[src/rtl/stopwatch_lap.sv]
// Stopwatch/timer core: up/down counting in hh:mm:ss.cc fields, preset load,
// prescaled centisecond tick and a first-word-fall-through lap FIFO.
module stopwatch_lap #(
   parameter int unsigned CLK_HZ    = 100_000_000,
   parameter int unsigned TICK_HZ   = 100,
   parameter int unsigned HOURS_MAX = 99,
   parameter int unsigned LAP_DEPTH = 4,
   localparam int unsigned HW       = $clog2(HOURS_MAX + 1),
   localparam int unsigned LW       = $clog2(LAP_DEPTH)
) (
   input  logic             clk,
   input  logic             rst,
   input  logic             sp,
   input  logic             lap,
   input  logic             clr,
   input  logic             load,
   input  logic             mode,
   input  logic [HW+11:0]   preset,
   input  logic             lap_rd,
   output logic             run,
   output logic             expired,
   output logic             wrap,
   output logic [HW-1:0]    hh,
   output logic [5:0]       mm,
   output logic [5:0]       ss,
   output logic [6:0]       cc,
   output logic [HW+18:0]   lap_data,
   output logic [LW:0]      lap_count,
   output logic             lap_ovf
);

   localparam int unsigned DIV   = CLK_HZ / TICK_HZ;
   localparam int unsigned PW    = (DIV > 1) ? $clog2(DIV) : 1;
   localparam logic [PW-1:0] PTERM = PW'(DIV - 1);
   localparam logic [HW-1:0] HMAX  = HW'(HOURS_MAX);

   typedef enum logic [1:0] {StIdle, StRun, StPause, StDone} state_e;

   state_e        state;
   logic          mode_q;
   logic [PW-1:0] presc;

   logic          tick, time_zero;
   logic [HW-1:0] up_hh, dn_hh, pre_hh;
   logic [5:0]    up_mm, up_ss, dn_mm, dn_ss, pre_mm, pre_ss;
   logic [6:0]    up_cc, dn_cc;
   logic          up_max, dn_zero;

   // Tick strobe, zero detect and saturated preset fields
   always_comb begin
      tick      = (state == StRun) && (presc == PTERM);
      time_zero = (hh == '0) && (mm == '0) && (ss == '0) && (cc == '0);
      pre_hh    = (preset[HW+11:12] > HMAX) ? HMAX : preset[HW+11:12];
      pre_mm    = (preset[11:6] > 6'd59) ? 6'd59 : preset[11:6];
      pre_ss    = (preset[5:0] > 6'd59) ? 6'd59 : preset[5:0];
   end

   // Up-count carry chain; up_max flags the full-scale rollover
   always_comb begin
      up_hh  = hh;
      up_mm  = mm;
      up_ss  = ss;
      up_cc  = cc + 7'd1;
      up_max = 1'b0;
      if (cc == 7'd99) begin
         up_cc = '0;
         up_ss = ss + 6'd1;
         if (ss == 6'd59) begin
            up_ss = '0;
            up_mm = mm + 6'd1;
            if (mm == 6'd59) begin
               up_mm = '0;
               up_hh = hh + HW'(1);
               if (hh == HMAX) begin
                  up_hh  = '0;
                  up_max = 1'b1;
               end
            end
         end
      end
   end

   // Down-count borrow chain; never evaluated from all-zero while running
   always_comb begin
      dn_hh = hh;
      dn_mm = mm;
      dn_ss = ss;
      dn_cc = cc - 7'd1;
      if (cc == '0) begin
         dn_cc = 7'd99;
         dn_ss = ss - 6'd1;
         if (ss == '0) begin
            dn_ss = 6'd59;
            dn_mm = mm - 6'd1;
            if (mm == '0) begin
               dn_mm = 6'd59;
               dn_hh = hh - HW'(1);
            end
         end
      end
      dn_zero = (dn_hh == '0) && (dn_mm == '0) && (dn_ss == '0) && (dn_cc == '0);
   end

   // Control FSM with registered run/expired/wrap and the time fields
   always_ff @(posedge clk or posedge rst) begin
      if (rst) begin
         state   <= StIdle;
         mode_q  <= 1'b0;
         presc   <= '0;
         run     <= 1'b0;
         expired <= 1'b0;
         wrap    <= 1'b0;
         hh      <= '0;
         mm      <= '0;
         ss      <= '0;
         cc      <= '0;
      end else begin
         wrap <= 1'b0;
         if (clr) begin
            state   <= StIdle;
            presc   <= '0;
            run     <= 1'b0;
            expired <= 1'b0;
            hh      <= '0;
            mm      <= '0;
            ss      <= '0;
            cc      <= '0;
         end else if (load && (state != StRun)) begin
            state   <= StIdle;
            presc   <= '0;
            run     <= 1'b0;
            expired <= 1'b0;
            hh      <= pre_hh;
            mm      <= pre_mm;
            ss      <= pre_ss;
            cc      <= '0;
         end else begin
            unique case (state)
               StIdle, StPause: begin
                  // A countdown from zero would expire instantly, so refuse it
                  if (sp && !(mode && time_zero)) begin
                     state  <= StRun;
                     mode_q <= mode;
                     run    <= 1'b1;
                  end
               end
               StRun: begin
                  presc <= tick ? '0 : presc + PW'(1);
                  if (tick) begin
                     if (!mode_q) begin
                        hh   <= up_hh;
                        mm   <= up_mm;
                        ss   <= up_ss;
                        cc   <= up_cc;
                        wrap <= up_max;
                     end else begin
                        hh <= dn_hh;
                        mm <= dn_mm;
                        ss <= dn_ss;
                        cc <= dn_cc;
                     end
                  end
                  if (tick && mode_q && dn_zero) begin
                     state   <= StDone;
                     run     <= 1'b0;
                     expired <= 1'b1;
                  end else if (sp) begin
                     state <= StPause;
                     run   <= 1'b0;
                  end
               end
               StDone: ;
               default: state <= StIdle;
            endcase
         end
      end
   end

   logic [HW+18:0] mem [LAP_DEPTH];
   logic [LW-1:0]  wr_ptr, rd_ptr;
   logic           lap_req, full, push, pop;

   // FIFO handshake; a full FIFO still accepts a push when the head is popped
   always_comb begin
      lap_req  = lap && ((state == StRun) || (state == StPause));
      full     = (lap_count == (LW+1)'(LAP_DEPTH));
      pop      = lap_rd && (lap_count != '0) && !clr;
      push     = lap_req && (!full || pop) && !clr;
      lap_data = (lap_count == '0) ? '0 : mem[rd_ptr];
   end

   // FIFO pointers, occupancy and sticky overflow
   always_ff @(posedge clk or posedge rst) begin
      if (rst) begin
         wr_ptr    <= '0;
         rd_ptr    <= '0;
         lap_count <= '0;
         lap_ovf   <= 1'b0;
      end else if (clr) begin
         wr_ptr    <= '0;
         rd_ptr    <= '0;
         lap_count <= '0;
         lap_ovf   <= 1'b0;
      end else begin
         if (push) wr_ptr <= wr_ptr + LW'(1);
         if (pop)  rd_ptr <= rd_ptr + LW'(1);
         if (push && !pop)      lap_count <= lap_count + (LW+1)'(1);
         else if (pop && !push) lap_count <= lap_count - (LW+1)'(1);
         if (lap_req && full && !pop) lap_ovf <= 1'b1;
      end
   end

   // Lap storage captures the pre-tick fields
   always_ff @(posedge clk) begin
      if (push) mem[wr_ptr] <= {hh, mm, ss, cc};
   end

endmodule

[config.mk]
export PLATFORM = ihp-sg13g2
export DESIGN_NAME = stopwatch_lap
export DESIGN_NICKNAME = d
export VERILOG_FILES = /design/src/rtl/stopwatch_lap.sv
export SDC_FILE = /design/constraint.sdc
export NUM_CORES = 1
export LEC_CHECK = 0
export CORE_MARGIN = 20
export CORE_UTILIZATION = 68
export CTS_BUF_LIST = sg13g2_buf_16
export CTS_CLUSTER_DIAMETER = 50
export DETAILED_ROUTE_END_ITERATION = 10
export DONT_BUFFER_PORTS = 1
export GPL_TIMING_DRIVEN = 0
export HOLD_SLACK_MARGIN = 0.1
export PLACE_DENSITY = 0.88
export SKIP_CTS_REPAIR_TIMING = 1
export SYNTH_ARGS = -nofsm -noshare
export SYNTH_HDL_FRONTEND = slang
export SYNTH_SLANG_ARGS = --single-unit
[constraint.sdc]
create_clock -name clk -period 2.6 [get_ports clk]
set_clock_uncertainty 0.05 [all_clocks]
set_input_delay 0.13 -clock clk [delete_from_list [all_inputs] [get_ports clk]]
set_output_delay 0.13 -clock clk [all_outputs]
set_load 0.02 [all_outputs]
==> out/results.ini, run 1 <==
[run_status]
status = finished, violations left
violations = fanout limit

[logic_synthesis]
yosys.cell_types.count = 33
synthCells = 910
synth.avg_cell_area_sq_um = 18.2
ys_top_cells_by_count = dfrbpq_1, mux2_1, o21ai_1
yosys.area.top_type_share = 0.485
synth_largest_area_cell = dfrbpq_1
synth_area_leaders = dfrbpq_1, mux2_1, mux4_1
ys.warnings.count = 1
syn-cell-area_sq_um = 16600
synth-seq-cells = 164
synth_flop_cell = dfrbpq_1
yosysMostFrequentCell = dfrbpq_1
ys_seq_area_frac = 0.485

[cells_and_area]
drive_gt1_frac = 0.0723
design_area_sq_um = 20500
final.fill_count = 680
nets = 1187
final_util = 0.871
antenna_cells = 0
area_delta_synth_final_pct = 23.6
stdcell_count = 1162

[global_routing]
antenna_found_initial = 0
grt_pass1_vias = 7701
grt_max_degree = 17
grt_overflow = 0
grt.total_usage = 0.130
grt_pass1_wl_um = 57200

[critical_path]
r2r_slack_ps = 190
r2r_cells = 12
cp-end-kind = register
reg2reg_from = state[1]
required_ps = 2720
worst-setup-path-type = register to register
crit_arrival_ps = 2530
cp_max_fo = 8
critPathLaunchType = register
r2r_end = mm[5]

[power]
switching_share = 0.200
p_sw_mw = 1.75
power_frac_comb = 0.130
seq_power_share = 0.441
ir_worst_vdd_v = 0.00833
clkPwrFrac = 0.429
p_int_mw = 7.00
p_total_mw = 8.75
leakage_nw = 377
powerDensity_nw_per_um2 = 427

[floorplanning]
start_util = 0.705
std_cell_rows = 40
tapCellCount = 0
die_y_um = 196
dieArea_sq_um = 38500
die_x_um = 196
core_area_sq_um = 23500
io_pins = 86

[placement]
port_buffers = 0
numPlacedInstances = 1085
dpl.hpwl_um = 27500
dpl_worst_slack_ps = 382
postPlaceCellArea_sq_um = 17800
gp_congestion = 0.514

[timing]
max_freq_ghz = 0.415
finalCritPeriodShare = 0.927
hold_viol = 0
relSlewSlack = 0.798
setup_ws_ps = 191
holdWs_ps = 86.1
drv_slew = 0
worstMarginPinSlew_ps = 507
final.setup.tns_ps = 0
period_minus_slack_ps = 2410
setup_viol = 0
drv_fanout = 1
rsz0062_at_grt = no

[clocking]
path_clk_slew_ps = 20
htreeDepth = 5
clk_path_buf_depth = 3
clockRootBuffer = buf_16
cts_tree = built
numCtsBuffers = 49
clock_latency_ps = 290
cts.sink_count = 164

[routing]
vias = 8126
drcViolationCount = 0
first_pass_iters = 5
postRouteAntennaNets = 0
routed_wl_um = 39200
drt_iter0_markers = 708
viasPerCell = 6.99
wl_per_cell_um = 33.8

[flow_run]
maxCapViolations = 0

[worst_hold_path]
whs_path_depth = 4
min_path_type = primary input to register
holdPathEnd = ss[0]
min_from = preset[4]

[routing by layer]
layer	wire, um	global-route usage	vias up
Metal2	19100	0.336	3776
Metal1	-	-	3759
Metal3	16000	0.192	569
Metal5	158	0	-
Metal4	3900	0.0103	22
[layout make-up]
class | instances | area (sq um) | area share
Buffer | 94 | 806 | 0.0393
Inverter | 23 | 125 | 0.00611
Multi-Input combinational cell | 628 | 7600 | 0.371
Clock buffer | 49 | 2220 | 0.109
Clock inverter | 4 | 21.8 | 0.00106
Timing Repair Buffer | 96 | 914 | 0.0447
Tie cell | 104 | 755 | 0.0369
Sequential cell | 164 | 8030 | 0.392
[worst max-delay path by stage]
stage / startpoint / endpoint / cells after the start
finish: state[1] / mm[5] / 12
global route: rd_ptr[0] / lap_data[9] / 6
CTS: rd_ptr[0] / lap_data[9] / 6
detailed placement: state[1] / hh[6] / 12
global placement: cc[0] / hh[1] / 9
floorplan: state[1] / ss[4] / 10
[power by group through the flow]
stage	clock network [mW]	registers, mW	logic [mW]
floorplan	0	3.83	0.814
global placement	0	3.87	0.981
detailed placement	0	3.88	1.05
CTS	3.75	3.86	1.08
global route	3.86	3.87	1.22
finish	3.75	3.86	1.14
[state kept, by name, summed over array words and instances (netlist names), 3 cells and up]
| signal | flops |
|---|---|
| mm | 6 |
| mem | 104 |
| ss | 6 |
| hh | 7 |
| presc | 20 |
| lap_count | 3 |
| cc | 7 |
[cells in the final DEF (no fill, tap or decap), types with 12 or more instances in the layout]
cell type / n
a21oi_1: 42
a22oi_1: 12
and2_1: 17
buf_1: 139
buf_16: 49
buf_2: 20
dfrbpq_1: 164
dlygate4sd3_1: 24
inv_1: 27
mux2_1: 100
mux4_1: 26
nand2_1: 63
nand2b_1: 16
nand3_1: 31
nand4_1: 15
nor2_1: 68
nor2b_1: 32
nor3_1: 28
o21ai_1: 78
tiehi: 104
xnor2_1: 15
xor2_1: 14
[critical path: stages, from the launching register on]
cell and delay [ps]:
dfrbpq_1 200, nand2b_1 100, buf_4 80, buf_1 150
or4_1 210, buf_2 100, nor4_2 440, and3_1 220
buf_2 120, nor2_1 50, a221oi_1 110, nor3_1 70
dlygate4sd3_1 390
[kinds of logic after synthesis]
group	count (synthesis)	share of synthesized area
and+or+nand+nor	317	0.170
DFF	164	0.485
AOI/OAI and AO/OA	156	0.0934
muxes	126	0.169
buffers and inverters	117	0.0562
xor gates and xnor gates	29	0.0254
other	1	0.000438
No activity file was read; power rests on OpenSTA's default activity.
==> run 2, diff against run 1 <==
Settings changed: CTS_CLUSTER_SIZE set to 7, REMOVE_ABC_BUFFERS set to 1.
==> out/results.ini, run 2 (synthesis gave the netlist of run 1 again) <==
[critical_path]
r2r_cells = 9  ; was 12
crit_arrival_ps = 2740  ; was 2530 ps
cp-end-kind = register  ; unchanged
critPathLaunchType = register  ; unchanged
cp_max_fo = 8  ; unchanged
worst-setup-path-type = register to register  ; unchanged
required_ps = 2710  ; was 2720 ps

[routing]
routed_wl_um = 41900  ; was 39200 um
wl_per_cell_um = 37.4  ; was 33.8 um
viasPerCell = 7.48  ; was 6.99
drcViolationCount = 0  ; unchanged
routed.top_layer = Metal5  ; unchanged
first_pass_iters = 6  ; was 5
vias = 8378  ; was 8126
postRouteAntennaNets = 0  ; unchanged
wl_metal2_um = 19500  ; was 19100 um
drt_iter0_markers = 818  ; was 708
dr_wl_metal4_um = 5410  ; was 3900 um
wl_metal3_um = 16700  ; was 16000 um

[cells_and_area]
layout_commonest_cell = dfrbpq_1  ; unchanged
drive_gt1_frac = 0.0509  ; was 0.0723
largest_reg_flops = 104  ; unchanged
antenna_cells = 0  ; unchanged
stdcell_count = 1120  ; was 1162
mostFrequentLayoutCells = dfrbpq_1, buf_1, tiehi  ; unchanged
multi_input_area_sq_um = 7600  ; unchanged
regArea_sq_um = 8030  ; unchanged
nets = 1145  ; was 1187
reg_top3 = mem: 104 flops, presc: 20 flops  ; unchanged
final.fill_count = 652  ; was 680
largest_register = mem  ; unchanged
area_delta_synth_final_pct = 21.5  ; was 23.6%

[global_routing]
antenna_found_initial = 0  ; unchanged
grt_pass1_vias = 7645  ; was 7701
grt_overflow = 0  ; unchanged
grt_max_degree = 24  ; was 17
grt.total_usage = 0.132  ; was 0.130
grt_pass1_wl_um = 57600  ; was 57200 um

[power]
p_int_mw = 7.00  ; about the same
switching_share = 0.204  ; was 0.200
leakage_nw = 402  ; was 377 nW
seq_power_share = 0.438  ; was 0.441
clkPwrFrac = 0.428  ; was 0.429
powerDensity_nw_per_um2 = 436  ; was 427 nW/um^2
ir_worst_vdd_v = 0.00613  ; was 0.00833 V
p_sw_mw = 1.79  ; was 1.75 mW
power_frac_comb = 0.135  ; was 0.130

[timing]
finalCritPeriodShare = 1.01  ; was 0.927
drv_fanout = 2  ; was 1
holdWs_ps = 113  ; was 86.1 ps
drv_slew = 0  ; unchanged
final.setup.tns_ps = -45.6  ; was 0 ps
max_freq_ghz = 0.380  ; was 0.415 GHz
hold_viol = 0  ; unchanged
worstMarginPinSlew_ps = 503  ; was 507 ps
setup_viol = 3  ; was 0
setup_ws_ps = -30.3  ; was 191 ps
relSlewSlack = 0.800  ; was 0.798
period_minus_slack_ps = 2630  ; was 2410 ps

[worst_hold_path]
min_path_type = primary input to register  ; unchanged
whs_path_depth = 5  ; was 4

[floorplanning]
core_area_sq_um = 23500  ; unchanged
tapCellCount = 0  ; unchanged
start_util = 0.705  ; unchanged
die_x_um = 196  ; unchanged
die_y_um = 196  ; unchanged
io_pins = 86  ; unchanged
dieArea_sq_um = 38500  ; unchanged
std_cell_rows = 40  ; unchanged

[run_status]
violations = fanout limit, setup timing  ; was fanout limit
status = finished, violations left  ; unchanged

[placement]
port_buffers = 0  ; unchanged
numPlacedInstances = 1033  ; was 1085
dpl_worst_slack_ps = 260  ; was 382 ps
dpl.hpwl_um = 26300  ; was 27500 um
gp_congestion = 0.520  ; was 0.514

[clocking]
htreeDepth = 5  ; unchanged
clock_latency_ps = 300  ; was 290 ps
clk_path_buf_depth = 3  ; unchanged
clockRootBuffer = buf_16  ; unchanged
cts_tree = built  ; unchanged
cts.sink_count = 164  ; unchanged
numCtsBuffers = 49  ; unchanged
path_clk_slew_ps = 20  ; about the same

[flow_run]
maxCapViolations = 0  ; unchanged

==> run 2: area by class of cell <==
cell class	instances	share of cell area
clock inverters	4	0.00108
repair buffers	148	0.0687
tie cells	104	0.0375
clock buffers	49	0.110
multi-input cells	628	0.377
inverters	23	0.00622
flip-flops and latches	164	0.399
==> run 2: power by group through the flow <==
| stage | combinational, mW | clock [mW] | sequential, mW |
|---|---|---|---|
| after detailed placement | 1.05 | 0 | 3.86 |
| after floorplan | 0.691 | 0 | 3.92 |
| after global routing | 1.24 | 3.86 | 3.86 |
| after global placement | 0.807 | 0 | 4.00 |
| final | 1.18 | 3.76 | 3.85 |
| after CTS | 1.08 | 3.74 | 3.84 |
==> run 2: worst paths after layout <==
path | endpoint | startpoint | slack [ps]
max in group asynchronous | lap_count[1] | rst | 1740
min | presc[12] | load | 110
max reg2reg | state[0] | cc[1] | -30
min in group asynchronous | presc[16] | rst | 160
min reg2reg | mem[3][19] | mem[3][19] | 250
max | state[0] | cc[1] | -30
==> run 2: layer usage <==
metal	global-route usage	up-vias
Metal5	0	-
Metal4	0.0138	35
Metal3	0.194	799
Metal2	0.338	3882
Metal1	-	3662
==> run 2: critical path, cell delays in order (launching register included) <==
cell      delay, ps
dfrbpq_1        180
buf_1           210
buf_1           210
nor4_2          330
nand3_1         400
nor3_1          240
xnor2_1         290
nand4_1         330
or2_1           180
a22oi_1          70
==> run 2: metrics by stage <==
stage	util	total power [mW]	instance area (sq um)
finish	0.856	8.79	20100
global route	0.856	8.97	20100
CTS	0.833	8.66	19600
detailed placement	0.737	4.90	17300
global placement	0.702	4.80	16500
floorplan	-	4.61	16500
==> run 3, diff against run 2 <==
Settings changed: SETUP_SLACK_MARGIN set to 0.15.
==> out/results.ini, run 3 (synthesis gave the netlist of run 1 again) <==
[run_status]
status = finished, violations left  ; unchanged
violations = fanout limit  ; was fanout limit, setup timing

[cells_and_area]
stdcell_count = 1124  ; was 1120
area_delta_synth_final_pct = 21.7  ; was 21.5%
multi_input_area_sq_um = 7600  ; unchanged
reg_top3 = mem: 104 flops, presc: 20 flops  ; unchanged
largest_register = mem  ; unchanged
final.fill_count = 634  ; was 652
antenna_cells = 0  ; unchanged
layout_commonest_cell = dfrbpq_1  ; unchanged
final_util = 0.858  ; was 0.856
regArea_sq_um = 8030  ; unchanged
mostFrequentLayoutCells = dfrbpq_1, buf_1, tiehi  ; unchanged
largest_reg_flops = 104  ; unchanged
drive_gt1_frac = 0.0516  ; was 0.0509
design_area_sq_um = 20200  ; was 20100 sq um
nets = 1149  ; was 1145

[clocking]
clock_latency_ps = 290  ; was 300 ps
cts.sink_count = 164  ; unchanged
htreeDepth = 5  ; unchanged
numCtsBuffers = 49  ; unchanged
clockRootBuffer = buf_16  ; unchanged
path_clk_slew_ps = 20  ; about the same
cts_tree = built  ; unchanged
clk_path_buf_depth = 3  ; unchanged

[global_routing]
antenna_found_initial = 0  ; unchanged
grt.total_usage = 0.132  ; unchanged
grt_overflow = 0  ; unchanged
grt_pass1_wl_um = 57600  ; unchanged
grt_pass1_vias = 7645  ; unchanged
grt_max_degree = 24  ; unchanged

[critical_path]
worst-setup-path-type = register to register  ; unchanged
required_ps = 2720  ; was 2710 ps
crit_chain = buf_1, buf_1, buf_1, nand4_1, nor4_1, or2_1, nand3_1, and2_1, and2_1, a21o_1  ; was buf_1, buf_1, nor4_2, nand3_1, nor3_1, xnor2_1, nand4_1, or2_1, a22oi_1
cp_max_fo = 8  ; unchanged
cp-end-kind = register  ; unchanged
crit_path_top_delay_cell = nor4_1  ; was nand3_1
cpPeakStageDelay_ps = 330  ; was 400 ps
crit_top_cell = buf_1  ; unchanged
cp_top_family = simple AND/OR/NAND/NOR gates  ; unchanged
crit_path_start = ss[1]  ; was cc[1]
crit_arrival_ps = 2620  ; was 2740 ps
reg2reg_from = ss[1]  ; was cc[1]
crit_buf_inv = 3  ; was 2
critPathLaunchType = register  ; unchanged

[timing]
rsz0062_at_grt = no
finalCritPeriodShare = 0.962  ; was 1.01
max_freq_ghz = 0.400  ; was 0.380 GHz
period_minus_slack_ps = 2500  ; was 2630 ps
relSlewSlack = 0.788  ; was 0.800
setup_viol = 0  ; was 3
drv_slew = 0  ; unchanged
final.setup.tns_ps = 0  ; was -45.6 ps
drv_fanout = 2  ; unchanged
worstMarginPinSlew_ps = 531  ; was 503 ps
hold_viol = 0  ; unchanged

[power]
powerDensity_nw_per_um2 = 437  ; was 436 nW/um^2
p_int_mw = 7.00  ; about the same
ir_worst_vdd_v = 0.00537  ; was 0.00613 V
seq_power_share = 0.437  ; was 0.438
power_frac_comb = 0.136  ; was 0.135
leakage_nw = 403  ; was 402 nW
switching_share = 0.205  ; was 0.204
clkPwrFrac = 0.427  ; was 0.428
p_sw_mw = 1.81  ; was 1.79 mW

[routing]
dr_wl_metal4_um = 5270  ; was 5410 um
routed_wl_um = 42400  ; was 41900 um
wl_per_cell_um = 37.7  ; was 37.4 um
viasPerCell = 7.47  ; was 7.48
postRouteAntennaNets = 0  ; unchanged
vias = 8399  ; was 8378
drt_iter0_markers = 886  ; was 818
first_pass_iters = 6  ; unchanged
drcViolationCount = 0  ; unchanged
wl_metal2_um = 19900  ; was 19500 um
wl_metal3_um = 17100  ; was 16700 um

[worst_hold_path]
min_path_type = primary input to register  ; unchanged
min_from = load  ; unchanged

[floorplanning]
die_x_um = 196  ; unchanged
die_y_um = 196  ; unchanged
io_pins = 86  ; unchanged
start_util = 0.705  ; unchanged
tapCellCount = 0  ; unchanged
dieArea_sq_um = 38500  ; unchanged
std_cell_rows = 40  ; unchanged
core_area_sq_um = 23500  ; unchanged

[placement]
port_buffers = 0  ; unchanged
numPlacedInstances = 1033  ; unchanged
dpl.hpwl_um = 26300  ; unchanged
gp_congestion = 0.520  ; unchanged
postPlaceCellArea_sq_um = 17300  ; unchanged

[flow_run]
maxCapViolations = 0  ; unchanged

==> run 3: cell types whose count changed in the layout (fill, tap and decap cells not counted) <==
| cell | before | now |
|---|---|---|
| buf_2 | 0 | 1 |
| buf_1 | 114 | 117 |
==> run 3: stage by stage <==
stage	setup slack, ps	power [mW]	hold slack [ps]
6_report	98.2	8.80	112
5_1_grt	27.5	8.98	93.7
4_1_cts	246	8.66	-169
3_5_place_dp	260	4.90	150
3_3_place_gp	-392	4.80	149
2_1_floorplan	522	4.61	133
==> run 3: power groups by stage <==
| stage | Combinational (mW) | Sequential, mW | Clock, mW |
|---|---|---|---|
| floorplan | 0.691 | 3.92 | 0 |
| global placement | 0.807 | 4.00 | 0 |
| detailed placement | 1.05 | 3.86 | 0 |
| CTS | 1.08 | 3.84 | 3.74 |
| global route | 1.25 | 3.86 | 3.87 |
| finish | 1.20 | 3.85 | 3.76 |
==> run 3: tightest hold or removal path, stage by stage <==
cell and delay [ps]:
nor2_1 30, nand2_1 100, o21ai_1 70, nand2_1 50, o21ai_1 40
==> run 3: path summary, 6_finish.rpt <==
kind | endpoint | slack [ps] | cells past startpoint
min in group asynchronous | presc[16] | 170 | 2
min | presc[11] | 110 | 5
max in group asynchronous | lap_count[1] | 1740 | 4
max | hh[1] | 100 | 10
max reg2reg | hh[1] | 100 | 10
min reg2reg | presc[19] | 250 | 1
==> run 3: per-layer routing <==
metal   GRT usage  share of wire  vias up
Metal5          0         0.0032        -
Metal4     0.0138           0.12       23
Metal3      0.194           0.40      782
Metal2      0.338           0.47     3917
Metal1          -              -     3677
==> run 3: final cells by class <==
class,instances,area share
clock buffer,49,0.110
clock inverter,4,0.00108
inverter,23,0.00621
multi-input combinational,628,0.377
sequential,164,0.398
tie,104,0.0374
timing repair buffer,152,0.0701
